[src/rtl/mc_controller_if.sv]
// ============================================================================
// mc_controller_if : instruction fields, ALU flag and datapath control bundle
// Revision: 1.0
// ============================================================================
`default_nettype none

interface mc_controller_if;
  logic [5:0] op;
  logic [5:0] funct;
  logic       zero;
  logic       iord;
  logic       memwrite;
  logic       irwrite;
  logic       regdst;
  logic       memtoreg;
  logic       regwrite;
  logic       alusrca;
  logic [1:0] alusrcb;
  logic [1:0] pcsrc;
  logic       pcen;
  logic [2:0] alucontrol;
  logic [3:0] state;
  logic       instr_done;
  logic       illegal;

  modport master (
    input  op, funct, zero,
    output iord, memwrite, irwrite, regdst, memtoreg, regwrite, alusrca,
           alusrcb, pcsrc, pcen, alucontrol, state, instr_done, illegal
  );

  modport slave (
    output op, funct, zero,
    input  iord, memwrite, irwrite, regdst, memtoreg, regwrite, alusrca,
           alusrcb, pcsrc, pcen, alucontrol, state, instr_done, illegal
  );
endinterface

`default_nettype wire

[src/rtl/mc_controller.sv]
// ============================================================================
// mc_controller : multicycle control FSM and ALU decoder for the 32-bit core
// Revision: 1.0
// ============================================================================
`default_nettype none

module mc_controller (
  input  logic             clk,
  input  logic             rst_n,
  mc_controller_if.master  bus
);

  typedef enum logic [3:0] {
    S_FETCH   = 4'd0,
    S_DECODE  = 4'd1,
    S_MEMADR  = 4'd2,
    S_MEMRD   = 4'd3,
    S_MEMWB   = 4'd4,
    S_MEMWR   = 4'd5,
    S_RTYPEEX = 4'd6,
    S_RTYPEWB = 4'd7,
    S_BEQEX   = 4'd8,
    S_ADDIEX  = 4'd9,
    S_ADDIWB  = 4'd10,
    S_JEX     = 4'd11
  } state_t;

  localparam logic [5:0] C_OP_LW    = 6'b100011;
  localparam logic [5:0] C_OP_SW    = 6'b101011;
  localparam logic [5:0] C_OP_RTYPE = 6'b000000;
  localparam logic [5:0] C_OP_BEQ   = 6'b000100;
  localparam logic [5:0] C_OP_ADDI  = 6'b001000;
  localparam logic [5:0] C_OP_J     = 6'b000010;

  state_t     state_q, state_d;
  logic [1:0] w_aluop;
  logic       w_pcwrite, w_branch;
  logic       w_iord, w_memwrite, w_irwrite, w_regdst, w_memtoreg;
  logic       w_regwrite, w_alusrca, w_done, w_bad_op, w_bad_funct;
  logic [1:0] w_alusrcb, w_pcsrc;
  logic [2:0] w_alucontrol;

  always_ff @(posedge clk) begin
    if (!rst_n) state_q <= S_FETCH;
    else        state_q <= state_d;
  end

  always_comb begin
    state_d    = S_FETCH;
    w_aluop    = 2'b00;
    w_pcwrite  = 1'b0;
    w_branch   = 1'b0;
    w_iord     = 1'b0;
    w_memwrite = 1'b0;
    w_irwrite  = 1'b0;
    w_regdst   = 1'b0;
    w_memtoreg = 1'b0;
    w_regwrite = 1'b0;
    w_alusrca  = 1'b0;
    w_alusrcb  = 2'b00;
    w_pcsrc    = 2'b00;
    w_done     = 1'b0;
    w_bad_op   = 1'b0;
    case (state_q)
      S_FETCH: begin
        w_irwrite = 1'b1;
        w_pcwrite = 1'b1;
        w_alusrcb = 2'b01;
        state_d   = S_DECODE;
      end
      S_DECODE: begin
        w_alusrcb = 2'b11;
        case (bus.op)
          C_OP_LW, C_OP_SW: state_d = S_MEMADR;
          C_OP_RTYPE:       state_d = S_RTYPEEX;
          C_OP_BEQ:         state_d = S_BEQEX;
          C_OP_ADDI:        state_d = S_ADDIEX;
          C_OP_J:           state_d = S_JEX;
          default: begin
            // Unsupported op retires immediately so the core keeps fetching
            state_d  = S_FETCH;
            w_bad_op = 1'b1;
            w_done   = 1'b1;
          end
        endcase
      end
      S_MEMADR: begin
        w_alusrca = 1'b1;
        w_alusrcb = 2'b10;
        state_d   = (bus.op == C_OP_LW) ? S_MEMRD : S_MEMWR;
      end
      S_MEMRD: begin
        w_iord  = 1'b1;
        state_d = S_MEMWB;
      end
      S_MEMWB: begin
        w_memtoreg = 1'b1;
        w_regwrite = 1'b1;
        w_done     = 1'b1;
      end
      S_MEMWR: begin
        w_iord     = 1'b1;
        w_memwrite = 1'b1;
        w_done     = 1'b1;
      end
      S_RTYPEEX: begin
        w_alusrca = 1'b1;
        w_aluop   = 2'b10;
        state_d   = S_RTYPEWB;
      end
      S_RTYPEWB: begin
        w_regdst   = 1'b1;
        w_regwrite = 1'b1;
        w_done     = 1'b1;
      end
      S_BEQEX: begin
        w_alusrca = 1'b1;
        w_aluop   = 2'b01;
        w_pcsrc   = 2'b01;
        w_branch  = 1'b1;
        w_done    = 1'b1;
      end
      S_ADDIEX: begin
        w_alusrca = 1'b1;
        w_alusrcb = 2'b10;
        state_d   = S_ADDIWB;
      end
      S_ADDIWB: begin
        w_regwrite = 1'b1;
        w_done     = 1'b1;
      end
      S_JEX: begin
        w_pcsrc   = 2'b10;
        w_pcwrite = 1'b1;
        w_done    = 1'b1;
      end
      default: state_d = S_FETCH;
    endcase
  end

  // aluop=10 only occurs in RTYPEEX, so a bad funct flags illegal there alone
  always_comb begin
    w_alucontrol = 3'b010;
    w_bad_funct  = 1'b0;
    case (w_aluop)
      2'b01: w_alucontrol = 3'b110;
      2'b10: begin
        case (bus.funct)
          6'b100000: w_alucontrol = 3'b010;
          6'b100010: w_alucontrol = 3'b110;
          6'b100100: w_alucontrol = 3'b000;
          6'b100101: w_alucontrol = 3'b001;
          6'b101010: w_alucontrol = 3'b111;
          default:   w_bad_funct  = 1'b1;
        endcase
      end
      default: w_alucontrol = 3'b010;
    endcase
  end

  assign bus.iord       = rst_n & w_iord;
  assign bus.memwrite   = rst_n & w_memwrite;
  assign bus.irwrite    = rst_n & w_irwrite;
  assign bus.regdst     = rst_n & w_regdst;
  assign bus.memtoreg   = rst_n & w_memtoreg;
  assign bus.regwrite   = rst_n & w_regwrite;
  assign bus.alusrca    = rst_n & w_alusrca;
  assign bus.alusrcb    = rst_n ? w_alusrcb : 2'b00;
  assign bus.pcsrc      = rst_n ? w_pcsrc : 2'b00;
  assign bus.pcen       = rst_n & (w_pcwrite | (w_branch & bus.zero));
  assign bus.alucontrol = rst_n ? w_alucontrol : 3'b000;
  assign bus.state      = rst_n ? state_q : 4'd0;
  assign bus.instr_done = rst_n & w_done;
  assign bus.illegal    = rst_n & (w_bad_op | w_bad_funct);

endmodule

`default_nettype wire
[src/flat_wrapper.sv]
// flat-port wrapper written by rule: the top's interface ports become plain ports
module mc_controller_flat 
  (clk, rst_n, bus_op, bus_funct, bus_zero, bus_iord, bus_memwrite, bus_irwrite, bus_regdst, bus_memtoreg, bus_regwrite, bus_alusrca, bus_alusrcb, bus_pcsrc, bus_pcen, bus_alucontrol, bus_state, bus_instr_done, bus_illegal);
  mc_controller_if bus_i ();
  input  logic clk;
  input  logic rst_n;
  input wire logic [$bits(bus_i.op)-1:0] bus_op;
  input wire logic [$bits(bus_i.funct)-1:0] bus_funct;
  input wire logic [$bits(bus_i.zero)-1:0] bus_zero;
  output wire logic [$bits(bus_i.iord)-1:0] bus_iord;
  output wire logic [$bits(bus_i.memwrite)-1:0] bus_memwrite;
  output wire logic [$bits(bus_i.irwrite)-1:0] bus_irwrite;
  output wire logic [$bits(bus_i.regdst)-1:0] bus_regdst;
  output wire logic [$bits(bus_i.memtoreg)-1:0] bus_memtoreg;
  output wire logic [$bits(bus_i.regwrite)-1:0] bus_regwrite;
  output wire logic [$bits(bus_i.alusrca)-1:0] bus_alusrca;
  output wire logic [$bits(bus_i.alusrcb)-1:0] bus_alusrcb;
  output wire logic [$bits(bus_i.pcsrc)-1:0] bus_pcsrc;
  output wire logic [$bits(bus_i.pcen)-1:0] bus_pcen;
  output wire logic [$bits(bus_i.alucontrol)-1:0] bus_alucontrol;
  output wire logic [$bits(bus_i.state)-1:0] bus_state;
  output wire logic [$bits(bus_i.instr_done)-1:0] bus_instr_done;
  output wire logic [$bits(bus_i.illegal)-1:0] bus_illegal;
  assign bus_i.op = bus_op;
  assign bus_i.funct = bus_funct;
  assign bus_i.zero = bus_zero;
  assign bus_iord = bus_i.iord;
  assign bus_memwrite = bus_i.memwrite;
  assign bus_irwrite = bus_i.irwrite;
  assign bus_regdst = bus_i.regdst;
  assign bus_memtoreg = bus_i.memtoreg;
  assign bus_regwrite = bus_i.regwrite;
  assign bus_alusrca = bus_i.alusrca;
  assign bus_alusrcb = bus_i.alusrcb;
  assign bus_pcsrc = bus_i.pcsrc;
  assign bus_pcen = bus_i.pcen;
  assign bus_alucontrol = bus_i.alucontrol;
  assign bus_state = bus_i.state;
  assign bus_instr_done = bus_i.instr_done;
  assign bus_illegal = bus_i.illegal;
  mc_controller u_core (.clk(clk), .rst_n(rst_n), .bus(bus_i));
endmodule
[config.mk]
export PLATFORM = asap7
export DESIGN_NAME = mc_controller_flat
export DESIGN_NICKNAME = d
export VERILOG_FILES = /design/src/rtl/mc_controller_if.sv /design/src/rtl/mc_controller.sv /design/src/flat_wrapper.sv
export SDC_FILE = /design/constraint.sdc
export NUM_CORES = 1
export LEC_CHECK = 0
export BUFFER_PORTS_ARGS = -buffer_cell BUFx2_ASAP7_75t_R
export CAP_MARGIN = 20
export CORE_UTILIZATION = 43
export CORNER = TC
export DETAILED_ROUTE_END_ITERATION = 6
export PLACE_DENSITY_LB_ADDON = 0.2
export SLEW_MARGIN = 0
export SYNTH_ARGS = -nofsm -noshare
export SYNTH_HDL_FRONTEND = slang
export SYNTH_SLANG_ARGS = --single-unit
[constraint.sdc]
# times in ps, capacitances in fF
create_clock -name clk -period 185 [get_ports clk]
set_input_delay 18.5 -clock clk [delete_from_list [all_inputs] [get_ports clk]]
set_output_delay 18.5 -clock clk [all_outputs]
set_load 2 [all_outputs]
---- Word level (Yosys, flattened, before mapping) ----
Index checks and enable logic that the tools add are counted.
operators by class
  reductions and logical operators ........ 11
  bitwise gates (word level) .............. 13
  muxes and demuxes ....................... 26
  equal/unequal tests ..................... 23
operators by type and width
  operator                                        number
  == test 6 bit (second input constant)           7
  case mux 4 bit (6 select lines)                 1
  case mux 4 bit (5 select lines)                 1
  == test 4 x 3 -> 1 bit (second input constant)  4
  == test 4 bit (second input constant)           4
  2-to-1 mux 1 bit                                13
  case mux 3 bit (4 select lines)                 1
  OR reduction 6 bit                              2
  bitwise AND 1 bit                               11
  == test 4 x 2 -> 1 bit (second input constant)  2
  case mux 2 bit (2 select lines)                 2
  OR reduction 2 bit                              4
  == test 6 x 2 -> 1 bit (second input constant)  1
  == test 6 x 3 -> 1 bit (second input constant)  1
  == test 6 x 4 -> 1 bit (second input constant)  1
  zero test 6 bit                                 1
  2-to-1 mux 3 bit                                2
  case mux 2 bit (3 select lines)                 1
  case mux 3 bit (2 select lines)                 1
  OR reduction 5 bit                              1
  == test 4 x 1 -> 1 bit (second input constant)  1
  zero test 4 bit                                 1
  2-to-1 mux 2 bit                                2
  2-to-1 mux 4 bit                                1
  6 further kinds                                 7
word-level totals
  input bits .............................. 15
  register bits after elaboration ......... 4

---- Longest topological paths before layout ----
Gate-level depths: netlist of run 1.
  depth after elaboration ................. 6
  mapped depth ............................ 5
  depth with buffers taken out ............ 4

---- Least setup slack after synthesis of run 1 ----
Ideal clock, no wire load.
  kind .................................... reg-to-reg
  start ................................... register u_core.state_q[3]
  end ..................................... register u_core.state_q[0]
  library setup time ...................... 20.1 ps
  setup slack ............................. -21.1 ps
  arrival time ............................ 186.0 ps
  stages on the path, launching flop included .. 5
  data required time ...................... 164.9 ps
  cells stage by stage .................... DFFHQNx1 > AND2x4 > AND5x2 > AND3x1 > OA211x2
on the way
  cells in the longest elaborated chain, start to end .. 2
ends and longest elaborated chain
  what                                   line                 text
  start, declared                        mc_controller.sv:35  state_t state_q, state_d;
  start signal, assigned                 mc_controller.sv:45  else state_q <= state_d;
  == test 4 bit (tied with other cells)  mc_controller.sv:64  case (state_q)
  case mux 4 bit (6 select lines) *      mc_controller.sv:64
Mark *: on every way between the ends. The rest lies on a longest branch, timed or not.
A chain may end at the register's enable or synchronous reset.

---- Final worst setup path of run 1 ----
  start ................................... register u_core.state_q[0]
  end ..................................... output port bus_regwrite
on the way
  cells in the longest elaborated chain, start to end .. 4
ends and longest elaborated chain
  what                                                            line                  text
  == test 4 x 3 -> 1 bit / == test 4 bit (equally long branches)  mc_controller.sv:64
  OR reduction 3 bit (no line) *                                  -
  2-to-1 mux 1 bit *                                              mc_controller.sv:64
  bitwise AND 1 bit *                                             mc_controller.sv:166  assign bus.regwrite = rst_n & w_regwrite;
  end, declared                                                   flat_wrapper.sv:15    output wire logic [$bits(bus_i.regwrite)-1:0] bus_regwrite;
Marked as above.

==> results of run 1 <==
[path summary, 6_finish.rpt]
check                          from                end
hold / removal                rst_n  u_core.state_q[2]
setup reg to reg  u_core.state_q[1]  u_core.state_q[0]
setup / recovery  u_core.state_q[0]       bus_regwrite
hold reg to reg   u_core.state_q[3]  u_core.state_q[1]
[critical path: cells and delay by family, from the launching register on]
kind / cells / cell delay, ps
DFF: 1 / 76
and+or+nand+nor: 1 / 26
buffers and inverters: 3 / 53
AOI/OAI and AO/OA: 2 / 42
[metal layers]
metal | up-vias | share of wire, % | GRT usage, %
M2 | 640 | 33 | 13.4
M7 | - | 0 | 0
M4 | 19 | 6.5 | 2.14
M6 | 0 | 0 | 0
M1 | 484 | - | -
M3 | 74 | 56 | 19.9
M5 | 0 | 4.7 | 2.98
[metrics by stage]
stage / hold WS (ps) / cells / setup TNS, ps
global route: 58.0 / 201 / -1295
floorplan: 56.3 / 96 / -76.9
global placement: 91.8 / 184 / -341
CTS: 57.7 / 198 / -1060
finish: 59.3 / 201 / -1166
detailed placement: 91.9 / 184 / -383
[logic make-up (layout without fill, tap and decap cells)]
logic type | after synthesis | count (layout) | share of synthesized area (%)
buffers and inverters | 17 | 88 | 12.5
and+or+nand+nor | 46 | 46 | 43.5
xor gates and xnor gates | 3 | 3 | 4.78
DFF | 4 | 4 | 11.2
AOI/OAI and AO/OA | 26 | 26 | 27.9
[layout make-up]
class,instances,area (µm²)
Multi-Input combinational cell,75,8.38
Timing Repair Buffer,73,7.45
Fill cell,96,3.37
Sequential cell,4,1.18
Tap cell,34,0.991
Inverter,12,0.714
Clock buffer,3,0.219
[what timing repair did]
action,in CTS,in global routing
pin swaps,17,7
gates resized for setup,51,8
setup buffers,11,3
endpoints found under the setup margin,25,25
[power by group through the flow]
stage | Clock [mW] | Combinational (mW) | Sequential (mW)
CTS | 0.0261 | 0.0605 | 0.0288
finish | 0.0265 | 0.0644 | 0.0288
floorplan | 0 | 0.0282 | 0.0279
global placement | 0 | 0.0473 | 0.0288
detailed placement | 0 | 0.0479 | 0.0289
global route | 0.0283 | 0.0663 | 0.0288
[cell usage in the layout (no fill, tap or decap), drive strengths merged, types with 2 or more instances in the layout]
cell    synthesis  final
OA211           5      5
DFFHQN          4      4
AND4            3      3
AND2           13     13
OR3             3      3
NOR2            4      4
AO21            8      8
BUF             5     76
OR2             2      2
AO22            2      2
AOI211          2      2
XOR2            2      2
NAND2           5      5
AO32            2      2
AND3           10     10
INV            12     12
AND5            3      3
OA21            6      6
==> impl_metrics.prom, run 1 <==
# TYPE chip_impl_metric gauge
chip_impl_info{name="status",value="complete, but fails checks"} 1
chip_impl_info{name="violated_checks",value="negative setup slack"} 1
chip_impl_metric{name="largest_incremental_delay_on_the_critical_path",unit="ps"} 76
chip_impl_metric{name="remaining_drc_errors",unit=""} 0
chip_impl_metric{name="rr_worst_depth",unit=""} 6
chip_impl_metric{name="gpl.final_weighted_congestion",unit=""} 0.519
chip_impl_metric{name="share_of_cells_above_drive_strength_1",unit="%"} 68.9
chip_impl_metric{name="report.final.setup_viol",unit=""} 25
chip_impl_info{name="start_kind",value="flop"} 1
chip_impl_metric{name="drtIter0Drc",unit=""} 8
chip_impl_metric{name="power.clock.fraction",unit="%"} 22.1
chip_impl_metric{name="crit_arrival",unit="ps"} 233
chip_impl_metric{name="tritoncts.num_buffers",unit=""} 3
chip_impl_metric{name="synth.yosys.seq_area_share",unit="%"} 11.2
chip_impl_metric{name="grt_first_pass_wirelength",unit="µm"} 512
chip_impl_info{name="largest_register",value="u_core.state_q"} 1
chip_impl_metric{name="drt_wl_total",unit="µm"} 322
chip_impl_metric{name="clk_path_buf_depth",unit=""} 2
chip_impl_metric{name="die_width",unit="µm"} 6.91
chip_impl_metric{name="skew",unit="ps"} 1.39
chip_impl_metric{name="grt_start_max_net_pins",unit=""} 10
chip_impl_metric{name="post_synth_inst_count",unit=""} 96
chip_impl_metric{name="worst-path-max-fanout",unit=""} 4
chip_impl_metric{name="p_leak",unit="nW"} 25.0
chip_impl_metric{name="num_vias",unit=""} 1217
chip_impl_metric{name="synth-async-reset-ratio",unit="%"} 0
chip_impl_info{name="end_kind",value="output pin"} 1
chip_impl_info{name="synth_flop_cell",value="DFFHQNx1_ASAP7_75t_R"} 1
chip_impl_metric{name="cellInternalPower",unit="mW"} 0.0812
chip_impl_metric{name="ir_worst_vdd",unit="mV"} 2.46
chip_impl_metric{name="die_height",unit="µm"} 6.91
chip_impl_metric{name="floorplan.initialDensity",unit="%"} 46.5
chip_impl_metric{name="routedWlPerCell",unit="µm"} 1.60
chip_impl_metric{name="area_of_all_placed_cells_without_fillers",unit="µm²"} 18.9
chip_impl_metric{name="cts_hold_repair.buffers",unit=""} 0
chip_impl_metric{name="fin_crit",unit="ps"} 251
chip_impl_metric{name="remaining_antenna_violation_count_after_routing",unit=""} 0
chip_impl_info{name="worstSetupPathType",value="reg2out"} 1
chip_impl_metric{name="max_freq",unit="MHz"} 3980
chip_impl_metric{name="power.share.sequential",unit="%"} 24.0
chip_impl_metric{name="yosys_warnings",unit=""} 1
chip_impl_metric{name="timing.max_cap.violations",unit=""} 0
chip_impl_metric{name="detailedPlace.worstSlack",unit="ps"} -33.7
chip_impl_metric{name="syn_area",unit="µm²"} 10.4
chip_impl_metric{name="synth_area_per_cell",unit="µm²"} 0.108
chip_impl_info{name="reg.largest.list",value="u_core.state_q: 4 flops"} 1
chip_impl_info{name="path_cells",value="INVx5 > BUFx6f > AND3x1 > OA21x2 > OA21x2 > BUFx3"} 1
chip_impl_metric{name="htreeDepth",unit=""} 1
chip_impl_metric{name="final_max_tran_viols",unit=""} 0
chip_impl_metric{name="first_global_vias",unit=""} 1241
chip_impl_info{name="setup_repair_after_global_routing_missed_its_margin",value="true"} 1
chip_impl_metric{name="pwr_density_cell",unit="nW/µm²"} 6320
chip_impl_metric{name="floorplan.die_area",unit="µm²"} 47.8
chip_impl_metric{name="ys_ff_latch",unit=""} 4
chip_impl_info{name="synth.cells.most_frequent",value="AND2x2_ASAP7_75t_R (12), INVx1_ASAP7_75t_R (10), AND3x1_ASAP7_75t_R (9), AO21x1_ASAP7_75t_R (6), OA21x2_ASAP7_75t_R (6)"} 1
chip_impl_metric{name="insertion_delay",unit="ps"} 34
chip_impl_info{name="yosysMostFrequentCell",value="AND2x2_ASAP7_75t_R"} 1
chip_impl_metric{name="worst_slew_margin_rel",unit="%"} 82.3
chip_impl_metric{name="portBuffers",unit=""} 35
chip_impl_metric{name="m4RoutedLength",unit="µm"} 21
chip_impl_metric{name="core-area",unit="µm²"} 22.3
chip_impl_metric{name="io_pins",unit=""} 36
chip_impl_metric{name="hold-path-cell-count",unit=""} 3
chip_impl_metric{name="grt_overflow_total",unit=""} 0
chip_impl_metric{name="synth.top_cell.area_share",unit="%"} 11.2
chip_impl_metric{name="syn-num-nets",unit=""} 111
chip_impl_info{name="synth.largest_area_cell",value="DFFHQNx1_ASAP7_75t_R"} 1
chip_impl_metric{name="insertedDiodeCount",unit=""} 0
chip_impl_metric{name="fin_total_pwr",unit="mW"} 0.120
chip_impl_metric{name="m3_wirelength",unit="µm"} 179
chip_impl_metric{name="clk_pin_slew_worst_paths",unit="ps"} 10
chip_impl_metric{name="dp_hpwl",unit="µm"} 239
chip_impl_info{name="worst_path_most_repeated_cell",value="OA21x2_ASAP7_75t_R"} 1
chip_impl_info{name="clockRootBuffer",value="BUFx2_ASAP7_75t_R"} 1
chip_impl_metric{name="globalRouteTotalUtil",unit="%"} 8.06
chip_impl_metric{name="switchingPower",unit="mW"} 0.0384
chip_impl_metric{name="largest_register_ff_count",unit=""} 4
chip_impl_metric{name="design.final.nets",unit=""} 184
chip_impl_info{name="ys_top_cells_by_area",value="DFFHQNx1_ASAP7_75t_R (11%), AND2x2_ASAP7_75t_R (10%), AND3x1_ASAP7_75t_R (7.6%)"} 1
chip_impl_info{name="cts_tree",value="built"} 1
chip_impl_info{name="hold_path_class",value="in2reg"} 1
chip_impl_metric{name="finalWorstSetupSlack",unit="ps"} -66.4
chip_impl_metric{name="drt_pass1_iterations",unit=""} 2
chip_impl_metric{name="setup.reg_to_reg.worst_slack",unit="ps"} -45
chip_impl_metric{name="syn2layout_area_growth",unit="%"} 82.4
chip_impl_metric{name="crit_share_post_route",unit="%"} 136
chip_impl_metric{name="power_switching_share",unit="%"} 32.1
chip_impl_metric{name="required",unit="ps"} 167
chip_impl_metric{name="number_of_distinct_standard_cells_referenced_by_the_synthesized_netlist",unit=""} 32
chip_impl_info{name="critPathSlowestCell",value="DFFHQNx2_ASAP7_75t_R"} 1
chip_impl_metric{name="row_count",unit=""} 17
chip_impl_metric{name="vias_per_cell",unit=""} 6.05
chip_impl_metric{name="timing_hold_violations_final",unit=""} 0
chip_impl_metric{name="placed_area",unit="µm²"} 15.5
chip_impl_metric{name="numClockSinks",unit=""} 4
chip_impl_metric{name="tightest_slew",unit="ps"} 56.7
chip_impl_metric{name="wl_m2",unit="µm"} 105
chip_impl_metric{name="post-route-util",unit="%"} 84.9
chip_impl_metric{name="comb_power_share",unit="%"} 53.8
Power figures use the tool's default switching activity.
==> inputs of run 2 (changes only) <==
CORE_UTILIZATION = 48   (was 43)
GPL_ROUTABILITY_DRIVEN = 0   (was default)
clock period = 285 ps   (was 185 ps; I/O delays follow)
==> impl_metrics.prom, run 2 (synthesis gave the netlist of run 1 again) <==
# TYPE chip_impl_metric gauge
chip_impl_info{name="status",value="finished clean"} 1
chip_impl_metric{name="worst-path-max-fanout",unit=""} 11
chip_impl_metric{name="clk_path_buf_depth",unit=""} 2
chip_impl_metric{name="report.final.setup_viol",unit=""} 0
chip_impl_metric{name="vias_per_cell",unit=""} 6.16
chip_impl_info{name="final_common_cell",value="BUFx2_ASAP7_75t_R"} 1
chip_impl_info{name="largest_delay_contributor_family_on_the_critical_path",value="simple AND/OR/NAND/NOR gates"} 1
chip_impl_metric{name="grt_first_pass_wirelength",unit="µm"} 389
chip_impl_metric{name="fin_total_pwr",unit="mW"} 0.0629
chip_impl_metric{name="number_of_standard_cells_in_the_layout_taps_in_and_fillers_out",unit=""} 166
chip_impl_metric{name="sequential_standard_cell_area",unit="µm²"} 1.18
chip_impl_info{name="largest_register",value="u_core.state_q"} 1
chip_impl_metric{name="timing_hold_violations_final",unit=""} 0
chip_impl_info{name="worstSetupPathType",value="reg2out"} 1
chip_impl_metric{name="floorplan.die_area",unit="µm²"} 44.2
chip_impl_metric{name="globalRouteTotalUtil",unit="%"} 6.66
chip_impl_metric{name="floorplan.initialDensity",unit="%"} 52.4
chip_impl_metric{name="number_of_placed_cells_counting_well_taps",unit=""} 161
chip_impl_metric{name="grt_overflow_total",unit=""} 0
chip_impl_info{name="clockRootBuffer",value="BUFx2_ASAP7_75t_R"} 1
chip_impl_metric{name="grt_start_max_net_pins",unit=""} 17
chip_impl_metric{name="p_leak",unit="nW"} 14.3
chip_impl_metric{name="first_global_vias",unit=""} 1021
chip_impl_metric{name="nFillCells",unit=""} 130
chip_impl_metric{name="required",unit="ps"} 257
chip_impl_metric{name="row_count",unit=""} 16
chip_impl_info{name="final_cell_mix",value="BUFx2_ASAP7_75t_R (38), AND2x2_ASAP7_75t_R (12), INVx1_ASAP7_75t_R (10)"} 1
chip_impl_metric{name="syn2layout_area_growth",unit="%"} 34.5
chip_impl_info{name="reg.largest.list",value="u_core.state_q: 4 flops"} 1
chip_impl_metric{name="tightest_slew",unit="ps"} 64.5
chip_impl_metric{name="cts_hold_repair.buffers",unit=""} 0
chip_impl_info{name="critPathSlowestCell",value="DFFHQNx1_ASAP7_75t_R"} 1
chip_impl_metric{name="drt_wl_total",unit="µm"} 229
chip_impl_metric{name="tritoncts.num_buffers",unit=""} 3
chip_impl_metric{name="final_max_tran_viols",unit=""} 0
chip_impl_metric{name="numClockSinks",unit=""} 4
chip_impl_metric{name="die_width",unit="µm"} 6.65
chip_impl_metric{name="skew",unit="ps"} 1.79
chip_impl_metric{name="pwr_density_cell",unit="nW/µm²"} 4510
chip_impl_metric{name="timing.max_cap.violations",unit=""} 0
chip_impl_metric{name="drt_pass1_iterations",unit=""} 2
chip_impl_metric{name="drtIter0Drc",unit=""} 33
chip_impl_info{name="cts_tree",value="built"} 1
chip_impl_info{name="hold_path_class",value="in2reg"} 1
chip_impl_metric{name="clk_pin_slew_worst_paths",unit="ps"} 11
chip_impl_info{name="setup_repair_after_global_routing_missed_its_margin",value="false"} 1
chip_impl_metric{name="multiInputGateArea",unit="µm²"} 7.92
chip_impl_metric{name="max_freq",unit="MHz"} 3620
chip_impl_metric{name="crit_share_post_route",unit="%"} 96.9
chip_impl_metric{name="crit_buf_inv",unit=""} 2
chip_impl_metric{name="portBuffers",unit=""} 35
chip_impl_metric{name="num_vias",unit=""} 1022
chip_impl_metric{name="ir_worst_vdd",unit="mV"} 1.55
chip_impl_metric{name="setup_total_negative_slack",unit="ps"} 0
chip_impl_info{name="start_kind",value="flop"} 1
chip_impl_metric{name="largest_register_ff_count",unit=""} 4
chip_impl_metric{name="insertion_delay",unit="ps"} 35
chip_impl_metric{name="design.final.nets",unit=""} 151
chip_impl_metric{name="remaining_drc_errors",unit=""} 0
chip_impl_metric{name="dp_hpwl",unit="µm"} 189
chip_impl_metric{name="io_pins",unit=""} 36
chip_impl_metric{name="worst_slew_margin_rel",unit="%"} 79.8
chip_impl_metric{name="core-area",unit="µm²"} 19.8
chip_impl_metric{name="die_height",unit="µm"} 6.65
chip_impl_metric{name="fin_crit",unit="ps"} 276
chip_impl_metric{name="routedWlPerCell",unit="µm"} 1.38
chip_impl_metric{name="htreeDepth",unit=""} 1
chip_impl_metric{name="remaining_antenna_violation_count_after_routing",unit=""} 0
chip_impl_metric{name="crit_arrival",unit="ps"} 248
chip_impl_metric{name="largest_incremental_delay_on_the_critical_path",unit="ps"} 68
chip_impl_metric{name="share_of_cells_above_drive_strength_1",unit="%"} 59.0
chip_impl_info{name="path_cells",value="BUFx6f > AND2x2 > AND5x1 > AO21x2 > BUFx2"} 1
chip_impl_info{name="end_kind",value="output pin"} 1
chip_impl_metric{name="insertedDiodeCount",unit=""} 0
## run 2: stage by stage
step	setup WS, ps	hold slack [ps]	instance area [µm²]	utilization [%]
after floorplan	70.1	66.0	10.4	-
after global placement	35.9	89.7	13.6	68.4
after detailed placement	32.7	88.7	13.6	68.4
after CTS	2.33	51.4	13.8	69.6
after global routing	0.511	52.0	14.0	70.4
final	8.72	52.4	14.0	70.4
## run 2: what timing repair did
action	4_1_cts	5_1_grt
endpoints found under the setup margin	3	2
setup buffers	0	2
gates resized for setup	1	0
## run 2: layout make-up
type | count | share of cell area [%]
clock buffer | 3 | 1.57
inverter | 12 | 4.80
multi-input combinational | 75 | 56.7
sequential | 4 | 8.46
tap | 32 | 6.68
timing repair buffer | 40 | 21.8
## run 2: worst paths after layout
check,startpoint,endpoint,slack (ps),cells past startpoint
setup / recovery,u_core.state_q[2],bus_instr_done,9,5
setup reg to reg,u_core.state_q[3],u_core.state_q[3],63,4
hold / removal,rst_n,u_core.state_q[1],52,2
hold reg to reg,u_core.state_q[2],u_core.state_q[0],118,3
## run 2: power breakdown
part	switching, mW	internal (mW)
combinational	0.0134	0.0135
clock	0.00676	0.0106
sequential	0.00107	0.0175
total	0.0213	0.0417
## run 2: routing by layer
layer	global-route usage, %	vias to the layer above	wire length [µm]
M1	-	418	-
M2	13.6	511	80
M3	14.0	76	111
M4	2.04	17	24
M5	2.78	0	12
M6	0	0	0
M7	0	-	0
==> inputs of run 3 (changes only) <==
==> constraint.sdc (replaced) <==
# times in ps, capacitances in fF
create_clock -name clk -period 285 [get_ports clk]
set_input_delay 28.5 -clock clk [delete_from_list [all_inputs] [get_ports clk]]
set_output_delay 28.5 -clock clk [all_outputs]
set_load 0.5 [all_outputs]
==> impl_metrics.prom, run 3 (synthesis gave the netlist of run 1 again) <==
# TYPE chip_impl_metric gauge
chip_impl_info{name="status",value="finished clean"} 1
chip_impl_metric{name="drtIter0Drc",unit=""} 10
chip_impl_info{name="hold_path_class",value="in2reg"} 1
chip_impl_metric{name="cellInternalPower",unit="mW"} 0.0407
chip_impl_metric{name="fin_total_pwr",unit="mW"} 0.0603
chip_impl_metric{name="power.share.sequential",unit="%"} 31.5
chip_impl_metric{name="first_global_vias",unit=""} 994
chip_impl_metric{name="grt_overflow_total",unit=""} 0
chip_impl_info{name="worstSetupPathType",value="reg2out"} 1
chip_impl_metric{name="grt_first_pass_wirelength",unit="µm"} 377
chip_impl_metric{name="die_width",unit="µm"} 6.65
chip_impl_metric{name="remaining_antenna_violation_count_after_routing",unit=""} 0
chip_impl_metric{name="skew",unit="ps"} 1.74
chip_impl_metric{name="sequential_standard_cell_area",unit="µm²"} 1.20
chip_impl_metric{name="portBuffers",unit=""} 35
chip_impl_metric{name="remaining_drc_errors",unit=""} 0
chip_impl_metric{name="crit_share_post_route",unit="%"} 98.3
chip_impl_metric{name="nFillCells",unit=""} 127
chip_impl_metric{name="largest_incremental_delay_on_the_critical_path",unit="ps"} 80
chip_impl_metric{name="finalHoldWorstSlack",unit="ps"} 52.1
chip_impl_metric{name="post_cts_setup_buffer_count",unit=""} 0
chip_impl_info{name="final_common_cell",value="BUFx2_ASAP7_75t_R"} 1
chip_impl_metric{name="vias_per_cell",unit=""} 6.24
chip_impl_info{name="path_cells",value="INVx4 > AND2x2 > AND5x1 > AO21x2 > BUFx2"} 1
chip_impl_metric{name="drt_wl_total",unit="µm"} 236
chip_impl_metric{name="m3_wirelength",unit="µm"} 118
chip_impl_info{name="clockRootBuffer",value="BUFx2_ASAP7_75t_R"} 1
chip_impl_metric{name="timing_hold_violations_final",unit=""} 0
chip_impl_info{name="largest_register",value="u_core.state_q"} 1
chip_impl_metric{name="clk_path_buf_depth",unit=""} 2
chip_impl_metric{name="num_vias",unit=""} 1023
chip_impl_metric{name="wl_m2",unit="µm"} 79
chip_impl_metric{name="final_max_tran_viols",unit=""} 0
chip_impl_metric{name="design.final.nets",unit=""} 149
chip_impl_metric{name="drt_pass1_iterations",unit=""} 2
chip_impl_metric{name="tightest_slew",unit="ps"} 54.9
chip_impl_info{name="end_kind",value="output pin"} 1
chip_impl_metric{name="pwr_density_cell",unit="nW/µm²"} 4380
chip_impl_metric{name="power_switching_share",unit="%"} 32.4
chip_impl_metric{name="die_height",unit="µm"} 6.65
chip_impl_metric{name="ir_worst_vdd",unit="mV"} 1.89
chip_impl_metric{name="m4RoutedLength",unit="µm"} 27
chip_impl_metric{name="row_count",unit=""} 16
chip_impl_metric{name="required",unit="ps"} 257
chip_impl_metric{name="comb_power_share",unit="%"} 39.7
chip_impl_metric{name="floorplan.initialDensity",unit="%"} 52.4
chip_impl_metric{name="worst-path-max-fanout",unit=""} 9
chip_impl_metric{name="power.clock.fraction",unit="%"} 28.8
chip_impl_metric{name="io_pins",unit=""} 36
chip_impl_metric{name="p_leak",unit="nW"} 13.9
chip_impl_metric{name="report.final.setup_viol",unit=""} 0
chip_impl_metric{name="htreeDepth",unit=""} 1
chip_impl_info{name="reg.largest.list",value="u_core.state_q: 4 flops"} 1
chip_impl_metric{name="setup_total_negative_slack",unit="ps"} 0
chip_impl_metric{name="numClockSinks",unit=""} 4
chip_impl_metric{name="timing.max_cap.violations",unit=""} 0
chip_impl_metric{name="insertion_delay",unit="ps"} 35
chip_impl_info{name="cts_tree",value="built"} 1
chip_impl_info{name="critPathSlowestCell",value="DFFHQNx2_ASAP7_75t_R"} 1
chip_impl_metric{name="finalWorstSetupSlack",unit="ps"} 4.80
chip_impl_metric{name="core-area",unit="µm²"} 19.8
chip_impl_metric{name="post-route-util",unit="%"} 69.3
chip_impl_metric{name="globalRouteTotalUtil",unit="%"} 6.32
chip_impl_metric{name="dp_hpwl",unit="µm"} 192
chip_impl_metric{name="clk_pin_slew_worst_paths",unit="ps"} 10
chip_impl_metric{name="switchingPower",unit="mW"} 0.0195
chip_impl_metric{name="detailedPlace.worstSlack",unit="ps"} 37.6
chip_impl_metric{name="floorplan.die_area",unit="µm²"} 44.2
chip_impl_metric{name="insertedDiodeCount",unit=""} 0
chip_impl_metric{name="routedWlPerCell",unit="µm"} 1.44
chip_impl_metric{name="crit_arrival",unit="ps"} 252
chip_impl_metric{name="tritoncts.num_buffers",unit=""} 3
chip_impl_info{name="final_cell_mix",value="BUFx2_ASAP7_75t_R (38), AND2x2_ASAP7_75t_R (12), INVx1_ASAP7_75t_R (10)"} 1
chip_impl_info{name="start_kind",value="flop"} 1
chip_impl_metric{name="worst_slew_margin_rel",unit="%"} 82.8
chip_impl_metric{name="max_freq",unit="MHz"} 3570
chip_impl_metric{name="syn2layout_area_growth",unit="%"} 32.4
chip_impl_metric{name="grt_start_max_net_pins",unit=""} 17
chip_impl_metric{name="largest_register_ff_count",unit=""} 4
chip_impl_metric{name="multiInputGateArea",unit="µm²"} 7.92
chip_impl_metric{name="fin_crit",unit="ps"} 280
chip_impl_metric{name="share_of_cells_above_drive_strength_1",unit="%"} 59.1
==> run 3: changes by cell type in the layout (fill, tap and decap cells not counted) <==
cell / delta
BUFx3_ASAP7_75t_R: -1
BUFx6f_ASAP7_75t_R: -1
DFFHQNx1_ASAP7_75t_R: -1
DFFHQNx2_ASAP7_75t_R: +1
==> run 3: worst paths after layout <==
check	startpoint	to	slack, ps	cells after the start
setup reg to reg	u_core.state_q[3]	u_core.state_q[3]	68	4
hold / removal	rst_n	u_core.state_q[2]	52	2
setup / recovery	u_core.state_q[0]	bus_instr_done	5	5
hold reg to reg	u_core.state_q[3]	u_core.state_q[1]	110	2
==> run 3: what timing repair did <==
item                                    CTS  global route
hold buffers                              0             0
gates resized for setup                   0             2
endpoints found under the setup margin    0             4
==> run 3: area by class of cell <==
type                            count  area share (%)
Tap cell                           32            6.79
Multi-Input combinational cell     75            57.6
Clock buffer                        3            1.59
Sequential cell                     4            8.70
Timing Repair Buffer               38            20.5
Inverter                           12            4.88
==> run 3: power by group through the flow <==
stage                     combinational [mW]  clock [mW]  sequential, mW
after global placement                0.0238           0          0.0191
after CTS                             0.0241      0.0173          0.0188
final                                 0.0240      0.0174          0.0190
after detailed placement              0.0240           0          0.0192
after floorplan                       0.0166           0          0.0181
after global routing                  0.0250      0.0180          0.0190
==> run 3: metrics by stage <==
| stage | area, µm² | instances |
|---|---|---|
| CTS | 13.7 | 164 |
| floorplan | 10.4 | 96 |
| detailed placement | 13.5 | 161 |
| global route | 13.7 | 164 |
| finish | 13.7 | 164 |
| global placement | 13.5 | 161 |
==> run 3: critical path, delay by kind of cell (launching register included) <==
family / cells / cell delay [ps]
AO/OA/AOI/OAI: 1 / 20
buffers and inverters: 2 / 39
flip-flops: 1 / 80
AND/OR/NAND/NOR: 2 / 75
==> run 3: per-layer routing <==
layer / vias to the layer above / global-route usage, % / part of all wire (%)
M4: 17 / 2.91 / 11
M7: - / 0 / 0
M1: 414 / - / -
M2: 531 / 12.3 / 33
M3: 61 / 13.4 / 50
M6: 0 / 0 / 0
M5: 0 / 2.19 / 4.2
